[config.mk]
export PLATFORM = ihp-sg13g2
export DESIGN_NAME = dram_port_arbiter
export DESIGN_NICKNAME = d
export VERILOG_FILES = /design/src/rtl/dram_port_arbiter.sv
export SDC_FILE = /design/constraint.sdc
export NUM_CORES = 1
export LEC_CHECK = 0
export BUFFER_PORTS_ARGS = -buffer_cell sg13g2_buf_2
export CORE_AREA = 18 18 113 116
export CTS_CLUSTER_DIAMETER = 120
export DETAILED_ROUTE_END_ITERATION = 16
export DIE_AREA = 0 0 131 134
export PLACE_DENSITY_LB_ADDON = 0.3
export SYNTH_ARGS = -nofsm -noshare
export SYNTH_HDL_FRONTEND = slang
export SYNTH_SLANG_ARGS = --single-unit
[constraint.sdc]
create_clock -name clock_i -period 2.6 [get_ports clock_i]
set_input_delay 0.52 -clock clock_i [delete_from_list [all_inputs] [get_ports clock_i]]
set_output_delay 0.52 -clock clock_i [all_outputs]
set_load 0.005 [all_outputs]
[src/rtl/dram_port_arbiter.sv]
// Two-requester arbiter for the single-port data RAM: mode-driven grants,
// registered RAM issue, and a read-tag pipeline that routes mem_q back to its issuer.
module dram_port_arbiter #(
    parameter int ADDR_W     = 16,
    parameter int DATA_W     = 8,
    parameter int RD_LAT     = 1,
    parameter int STARVE_LIM = 8
) (
    input  logic              clock_i,
    input  logic              rst_n_i,
    input  logic [1:0]        status_i,
    input  logic              p_req_i,
    input  logic              p_we_i,
    input  logic [ADDR_W-1:0] p_addr_i,
    input  logic [DATA_W-1:0] p_wdata_i,
    output logic              p_gnt_o,
    output logic              p_rvalid_o,
    output logic [DATA_W-1:0] p_rdata_o,
    input  logic              c_req_i,
    input  logic              c_we_i,
    input  logic [ADDR_W-1:0] c_addr_i,
    input  logic [DATA_W-1:0] c_wdata_i,
    output logic              c_gnt_o,
    output logic              c_rvalid_o,
    output logic [DATA_W-1:0] c_rdata_o,
    output logic [ADDR_W-1:0] mem_addr_o,
    output logic [DATA_W-1:0] mem_data_o,
    output logic              mem_wren_o,
    input  logic [DATA_W-1:0] mem_q_i
);

    localparam int CNT_W = $clog2(STARVE_LIM + 1);
    localparam logic [CNT_W-1:0] LIM = CNT_W'(STARVE_LIM);

    typedef enum logic [1:0] {
        ST_IDLE     = 2'b00,
        ST_LOAD     = 2'b01,
        ST_PROCESS  = 2'b10,
        ST_TRANSMIT = 2'b11
    } status_e;

    typedef struct packed {
        logic rd;
        logic own_c;
    } tag_t;

    logic              p_gnt, c_gnt, p_xfer, c_xfer;
    logic [CNT_W-1:0]  starve_q, starve_d;
    tag_t [RD_LAT:0]   tag_q;
    tag_t              tag_d;
    logic [ADDR_W-1:0] mem_addr_q;
    logic [DATA_W-1:0] mem_data_q, p_rdata_q, c_rdata_q;
    logic              mem_wren_q, p_rvalid_q, c_rvalid_q;

    // Grants are gated by reset so they read 0 while reset is held.
    always_comb begin
        p_gnt = 1'b0;
        c_gnt = 1'b0;
        if (rst_n_i) begin
            case (status_e'(status_i))
                ST_LOAD, ST_TRANSMIT: c_gnt = c_req_i;
                ST_PROCESS: begin
                    if (c_req_i && starve_q == LIM) begin
                        c_gnt = 1'b1;
                    end else begin
                        p_gnt = p_req_i;
                        c_gnt = c_req_i & ~p_req_i;
                    end
                end
                default: ;
            endcase
        end
    end

    assign p_xfer = p_req_i & p_gnt;
    assign c_xfer = c_req_i & c_gnt;

    always_comb begin
        starve_d = starve_q;
        if (status_e'(status_i) != ST_PROCESS || !c_req_i || c_xfer)
            starve_d = '0;
        else if (p_xfer && starve_q != LIM)
            starve_d = starve_q + 1'b1;
    end

    always_comb begin
        tag_d.rd    = (p_xfer & ~p_we_i) | (c_xfer & ~c_we_i);
        tag_d.own_c = c_xfer;
    end

    always_ff @(posedge clock_i or negedge rst_n_i) begin
        if (!rst_n_i) begin
            starve_q   <= '0;
            tag_q      <= '0;
            mem_addr_q <= '0;
            mem_data_q <= '0;
            mem_wren_q <= 1'b0;
            p_rvalid_q <= 1'b0;
            c_rvalid_q <= 1'b0;
            p_rdata_q  <= '0;
            c_rdata_q  <= '0;
        end else begin
            starve_q <= starve_d;
            tag_q    <= {tag_q[RD_LAT-1:0], tag_d};

            mem_wren_q <= 1'b0;
            if (p_xfer) begin
                mem_addr_q <= p_addr_i;
                mem_data_q <= p_wdata_i;
                mem_wren_q <= p_we_i;
            end else if (c_xfer) begin
                mem_addr_q <= c_addr_i;
                mem_data_q <= c_wdata_i;
                mem_wren_q <= c_we_i;
            end

            // Last tag stage lines up with mem_q for that transfer.
            p_rvalid_q <= tag_q[RD_LAT].rd & ~tag_q[RD_LAT].own_c;
            c_rvalid_q <= tag_q[RD_LAT].rd &  tag_q[RD_LAT].own_c;
            if (tag_q[RD_LAT].rd && !tag_q[RD_LAT].own_c) p_rdata_q <= mem_q_i;
            if (tag_q[RD_LAT].rd &&  tag_q[RD_LAT].own_c) c_rdata_q <= mem_q_i;
        end
    end

    assign p_gnt_o    = p_gnt;
    assign c_gnt_o    = c_gnt;
    assign p_rvalid_o = p_rvalid_q;
    assign c_rvalid_o = c_rvalid_q;
    assign p_rdata_o  = p_rdata_q;
    assign c_rdata_o  = c_rdata_q;
    assign mem_addr_o = mem_addr_q;
    assign mem_data_o = mem_data_q;
    assign mem_wren_o = mem_wren_q;

endmodule

Yosys cells after proc, flatten, opt, wreduce, memory -nomap -nowiden. Index checks and enable logic that the tools add are counted.

Flip-flop bits (word level): 51. Output and inout bits: 45. Logic and storage cells: 56.

Add/subtract/negate cells: 1. Equality and inequality tests: 6. Mux-type cells: 14. Bitwise operators: 12. Reduce and logical (&&, ||, !) cells: 11.

Operators with widths (count): two-way mux 16 bit (2); two-way mux 8 bit (2); two-way mux 4 bit (2); bitwise AND 1 bit (7); two-way mux 1 bit (7); adder 4 x 1 -> 4 bit, second input constant (1); equality test 2 bit, second input constant (2); equality test 4 bit, second input constant (1); logical AND 1 bit (4); != test 4 bit, second input constant (1); inverter 1 bit (4); nonzero test 2 bit (2); equality test 2 x 1 -> 1 bit, second input constant (1); logical NOT 1 bit (2); logical OR 1 bit (2); != test 2 bit, second input constant (1); one-hot mux 1 bit (2 select lines) (1); OR reduction 2 bit (1); OR 1 bit (1).

Longest topological paths before layout. Gate-level depths: netlist (run 1).

Depth after elaboration: 9. Depth in mapped cells: 6.

Worst setup path after synthesis (run 1). No wires, ideal clock.

Path type: input to output. Start: in c_req_i. End: out p_gnt_o. Arrival: 0.982 ns. Path slack: 1.098 ns. Stages: 4. Cells stage by stage: inv_1 -> nor3_2 -> buf_8 -> nor2_1.

Longest elaborated chain between the ends: 4.

RTL lines: start, declared (line 19) `input logic c_req_i,`; logical AND 1 bit (line 63) `if (c_req_i && starve_q == LIM) begin`; two-way mux 1 bit (line 63); two-way mux 1 bit (line 60) `case (status_e'(status_i))`; two-way mux 1 bit (line 59) `if (rst_n_i) begin`; end, declared (line 16) `output logic p_gnt_o,`.

Every way passes these cells.

Final worst setup path (run 1).
Start: in rst_n_i. End: out c_gnt_o.

Longest elaborated chain between the ends: 1.

RTL lines: start, declared (line 10) `input logic rst_n_i,`; two-way mux 1 bit (line 59); end, declared (line 23) `output logic c_gnt_o,`.

Every way passes these cells.

==> results.cfg, run 1 <==
[routing]
drc = 0
vias = 2393
drt-total-wl_um = 10500
first_pass_iters = 4
wl_per_cell_um = 25.5
drt_iter0_markers = 155
via_per_inst = 5.81
ant_nets = 0

[sta]
slew_headroom = 0.890
rsz0062_at_grt = no
tns_ns = 0
worst_slew_pin_slew_ns = 0.277
period_share = 0.675
hold_viol = 0
fin_worst_skew_ns = 0.00685
slew_violations = 0
fin_crit_ns = 1.75
clock.fmax_ghz = 0.570
drv_fanout = 0
finalSetupViolCount = 0

[pwr]
power_density_nw_per_um2 = 314
total_power_w = 0.00182
ir_worst_vdd_uv = 2220
power_leakage_nw = 225

[cts]
cts_tree = done
cts.path.max_buffers = 2
htree_levels = 3
post_cts_resized = 0
cts_buffers = 9
cts_root_buf = buf_4
clkTransAtPathRegs_ns = 0.05
cts_sinks = 51
clk_latency_ns = 0.23
cts-hold-fix-buffers = 0
postCtsSetupBuffers = 0

[worst_setup_path]
crit_chain = buf_2, buf_1, buf_1, inv_1, nor3_1, buf_2
reg2regPathDepth = 6
crit_path_start = rst_n_i
path_buf_inv = 5
endpoint = c_gnt_o
r2r-start = starve_q[0]
worst_path_max_delay_cell = buf_1
ff2ff_setup_slack_ns = 1.28
cp_max_fo = 8
crit_path_end_kind = output pin
cp_top_family = buffers and inverters
cp_num_cells = 6
critPathMaxStageDelay_ns = 0.22
worstSetupPathType = in2out
critical_path_required_ns = 2.08
start_kind = input port
r2r_end = mem_data_o[2]
cp_data_arrival_time_ns = 1.23

[finish]
layout-drive-gt1-share = 0.296
area_delta_synth_final_pct = 22.9
insertedDiodeCount = 0
nets = 473
post-route-util = 0.648
final_cells = 412

[die]
row_count = 25
die_height_um = 134
start_util = 0.527
dieArea_sq_um = 17600
coreArea_sq_um = 8940
nWellTaps = 0
io_pins = 109
die_w_um = 131

[global_route]
grt_pass1_wl_um = 16300
overflow = 0
grt_usage = 0.0833
antenna_found_initial = 0
grt_start_max_net_pins = 9
grt_pass1_vias = 2485

[logic_synthesis]
postSynthCellCount = 276
yosys.cell_types.count = 28
syn_nets = 340
avgSynthCellArea_sq_um = 17.1
synth_area_leader_cell = dfrbpq_1
synth.area.top_cells = dfrbpq_1 53%, mux2_1 6.2%, inv_1 6.1%
ys_seq_area_frac = 0.531
yosys.area.top_type_share = 0.531
syn_area_sq_um = 4710
ys_ff_latch = 51
ys_warn_count = 1

[place]
dpl.hpwl_um = 8590
placedCellCount = 398
globalplace.congestion = 0.549
port_buffers = 108

[run_status]
status = finished clean

[run]
cap_violations = 0

[worst_hold_path]
min_path_type = reg2reg
worstHoldStart = tag_q[1]
-- worst register-to-register path, delay by kind of cell, from the launching register on --
kind                   cells  stage delay, ns
DFF                        1            0.20
AOI/OAI and AO/OA          2            0.19
buffers and inverters      2            0.44
and+or+nand+nor            2            0.37
-- cells in the final DEF (no fill, tap or decap) --
| cell type | synthesis | layout |
|---|---|---|
| a21o_1 | 1 | 1 |
| a21oi_1 | 26 | 26 |
| a221oi_1 | 1 | 1 |
| a22oi_1 | 24 | 24 |
| and2_1 | 3 | 3 |
| buf_1 | 7 | 36 |
| buf_2 | 4 | 108 |
| buf_4 | 3 | 9 |
| dfrbpq_1 | 51 | 51 |
| inv_1 | 53 | 58 |
| mux2_1 | 16 | 16 |
| nand2_1 | 4 | 4 |
| nand2b_1 | 1 | 1 |
| nand2b_2 | 1 | 1 |
| nand3_1 | 2 | 2 |
| nand3b_1 | 3 | 3 |
| nor2_1 | 3 | 3 |
| nor2b_1 | 1 | 1 |
| nor3_1 | 26 | 26 |
| nor3_2 | 1 | 1 |
| nor4_1 | 2 | 2 |
| o21ai_1 | 28 | 28 |
| or2_1 | 1 | 1 |
| or2_2 | 1 | 1 |
| or3_2 | 2 | 2 |
| xnor2_1 | 1 | 1 |
| xor2_1 | 2 | 2 |
-- cells by family (layout without fill, tap and decap cells) --
logic type      count (synthesis)  after routing  share of synthesized area
simple gates                   51             51                      0.104
xor+xnor                        3              3                    0.00925
mux                            16             16                     0.0617
compound gates                 80             80                      0.165
buf+inv                        75            211                      0.129
flops                          51             51                      0.531
-- final cells by class --
cell class,instances,area (sq um)
fillers,483,3150
flip-flops and latches,51,2500
multi-input cells,150,1600
repair buffers,144,1240
inverters,53,288
clock buffers,9,131
clock inverters,5,27.2
-- how the worst min path moves through the flow --
stage,slack [ns],depth (start not counted),endpoint
after floorplan,0.18,0,tag_q[2]
after global placement,0.19,0,tag_q[3]
after detailed placement,0.19,0,tag_q[3]
after CTS,0.19,0,tag_q[3]
after global routing,0.20,0,tag_q[3]
final,0.19,0,tag_q[3]
-- stage by stage --
step | setup WS (ns) | hold WS, ns | instance area [sq um]
floorplan | 1.10 | 0.184 | 4710
detailed placement | 0.829 | 0.186 | 5630
global route | 0.769 | 0.201 | 5790
finish | 0.845 | 0.192 | 5790
global placement | 0.863 | 0.187 | 5630
CTS | 0.832 | 0.191 | 5790
-- registers in the layout, indices dropped and copies added (netlist names) --
register,count
c_rdata_o,8
mem_data_o,8
tag_q,4
mem_addr_o,16
mem_wren_o,1
starve_q,4
c_rvalid_o,1
p_rdata_o,8
p_rvalid_o,1
-- metal layers --
metal   up-vias  global-route usage  wire length (um)
Metal3       50               0.124              4650
Metal2     1102               0.223              5640
Metal1     1241                   -                 -
Metal5        -                   0                 0
Metal4        0                   0               206
-- cell usage after synthesis --
master / n
buf_4: 3
a21oi_1: 26
or2_1: 1
a21o_1: 1
a22oi_1: 24
buf_8: 8
nor2b_1: 1
or2_2: 1
buf_2: 4
inv_1: 53
xnor2_1: 1
xor2_1: 2
nand2b_2: 1
nand2b_1: 1
nor4_1: 2
nand3_1: 2
nor2_1: 3
nand2_1: 4
nand3b_1: 3
a221oi_1: 1
o21ai_1: 28
dfrbpq_1: 51
nor3_2: 1
nor3_1: 26
or3_2: 2
buf_1: 7
and2_1: 3
mux2_1: 16
-- power breakdown --
part           total [W]  internal [W]  switching [W]
clock           0.000306      0.000134       0.000172
sequential       0.00124       0.00120      0.0000389
combinational   0.000272      0.000149       0.000123
total            0.00182       0.00148       0.000334
Note: power is estimated with default switching activity, not from simulation.
==> run 2: changes to the inputs <==
CORE_AREA = 18 18 117 120   (was 18 18 113 116)
DIE_AREA = 0 0 135 138   (was 0 0 131 134)
clock period = 1.8 ns   (was 2.6 ns; I/O delays follow)
==> results.cfg, run 2 (synthesized netlist as in run 1, its figures left out) <==
[cts]
cts_tree = done
cts-hold-fix-buffers = 0
cts.path.max_buffers = 2
htree_levels = 3
clk_latency_ns = 0.23
postCtsSetupBuffers = 0
clkTransAtPathRegs_ns = 0.05
post_cts_resized = 0
cts_root_buf = buf_4
cts_buffers = 9
cts_sinks = 51

[global_route]
antenna_found_initial = 0
grt_pass1_wl_um = 16500
grt_usage = 0.0787
grt_pass1_vias = 2529
overflow = 0
grt_start_max_net_pins = 9

[sta]
clock.fmax_ghz = 0.657
worst_slew_pin_slew_ns = 0.250
slew_violations = 0
rsz0062_at_grt = no
fin_worst_skew_ns = 0.00652
finalSetupViolCount = 0
period_share = 0.845
finalWorstSetupSlack_ns = 0.278
tns_ns = 0
fin_crit_ns = 1.52
slew_headroom = 0.900
drv_fanout = 0
hold_viol = 0

[die]
nWellTaps = 0
die_height_um = 138
dieArea_sq_um = 18600
row_count = 26
die_w_um = 135
coreArea_sq_um = 9670
io_pins = 109
start_util = 0.487

[worst_hold_path]
min_path_type = reg2reg
min_delay_path_depth = 0

[place]
pre_cts_ws_ns = 0.256
dpl.hpwl_um = 8910
port_buffers = 108
place_area_sq_um = 5640
placedCellCount = 399
globalplace.congestion = 0.505

[worst_setup_path]
cp_top_family = simple AND/OR/NAND/NOR gates
worst_path_max_delay_cell = dfrbpq_1
cp_data_arrival_time_ns = 1.16
critPathMaxStageDelay_ns = 0.21
reg2regPathDepth = 5
worstSetupPathType = reg2out
start_kind = register
crit_path_end_kind = output pin
cp_num_cells = 5
crit_chain = or2_2, o21ai_1, a21oi_1, nor3_1, buf_2
cp_max_fo = 4
path_buf_inv = 1
critical_path_required_ns = 1.44

[pwr]
power_leakage_nw = 272
pwr-share-comb = 0.150
power_density_nw_per_um2 = 453
internal_power_w = 0.00214
p_sw_frac = 0.185
power.clock.fraction = 0.169
power.share.sequential = 0.680
switchingPower_w = 0.000486
ir_worst_vdd_uv = 3210

[routing]
wl_per_cell_um = 26.2
ant_nets = 0
drt-total-wl_um = 10800
vias = 2388
first_pass_iters = 4
metal3_length_um = 4720
wl_metal2_um = 5780
metal4_length_um = 302
drt_iter0_markers = 189
drc = 0
via_per_inst = 5.78

[finish]
final_cells = 413
register_area_sq_um = 2500
insertedDiodeCount = 0
fillCellCount = 537
layout-drive-gt1-share = 0.298
post-route-util = 0.599
largest_reg_flops = 16
nets = 474
area_delta_synth_final_pct = 23.1
layout_common_cells = 109 x buf_2, 58 x inv_1, 51 x dfrbpq_1
fin_area_sq_um = 5800
layout_commonest_cell = buf_2
multi_input_area_sq_um = 1600

[run]
cap_violations = 0

[run_status]
status = finished clean
## run 2: cell count changes in the layout (fill, tap and decap cells not counted)
cell and delta:
buf_2 +1
## run 2: path summary, 6_finish.rpt
kind	startpoint	end	slack [ns]
min in group asynchronous	rst_n_i	mem_addr_o[1]	0.37
hold reg to reg	tag_q[0]	tag_q[2]	0.20
setup reg to reg	starve_q[0]	mem_addr_o[4]	0.66
setup / recovery	starve_q[0]	c_gnt_o	0.28
max in group asynchronous	rst_n_i	p_rdata_o[7]	0.67
hold / removal	tag_q[0]	tag_q[2]	0.20
## run 2: final cells by class
cell class | count | share of cell area
Clock inverter | 5 | 0.00469
Sequential cell | 51 | 0.431
Timing Repair Buffer | 145 | 0.216
Clock buffer | 9 | 0.0225
Inverter | 53 | 0.0498
Multi-Input combinational cell | 150 | 0.276
## run 2: layer usage
metal   GRT usage  part of all wire  up-vias
Metal3      0.122              0.44       51
Metal4          0             0.028        0
Metal1          -                 -     1240
Metal5          0                 0        -
Metal2      0.200              0.53     1097
## run 2: power by group through the flow
stage / combinational, W / sequential, W / clock [W]
finish: 0.000395 / 0.00179 / 0.000445
global placement: 0.000391 / 0.00180 / 0
floorplan: 0.000153 / 0.00180 / 0
detailed placement: 0.000399 / 0.00181 / 0
CTS: 0.000400 / 0.00179 / 0.000452
global route: 0.000434 / 0.00180 / 0.000500
## run 2: worst register-to-register path: stages, from the launching register on
cell and delay [ns]:
dfrbpq_1 0.21, or2_2 0.17, nor3_2 0.20, buf_1 0.23
o21ai_1 0.10, a22oi_1 0.11
## run 2: per-stage QoR
| stage | total power, W | hold WS, ns |
|---|---|---|
| finish | 0.00263 | 0.199 |
| global route | 0.00273 | 0.204 |
| floorplan | 0.00196 | 0.184 |
| CTS | 0.00264 | 0.201 |
| global placement | 0.00219 | 0.186 |
| detailed placement | 0.00221 | 0.187 |
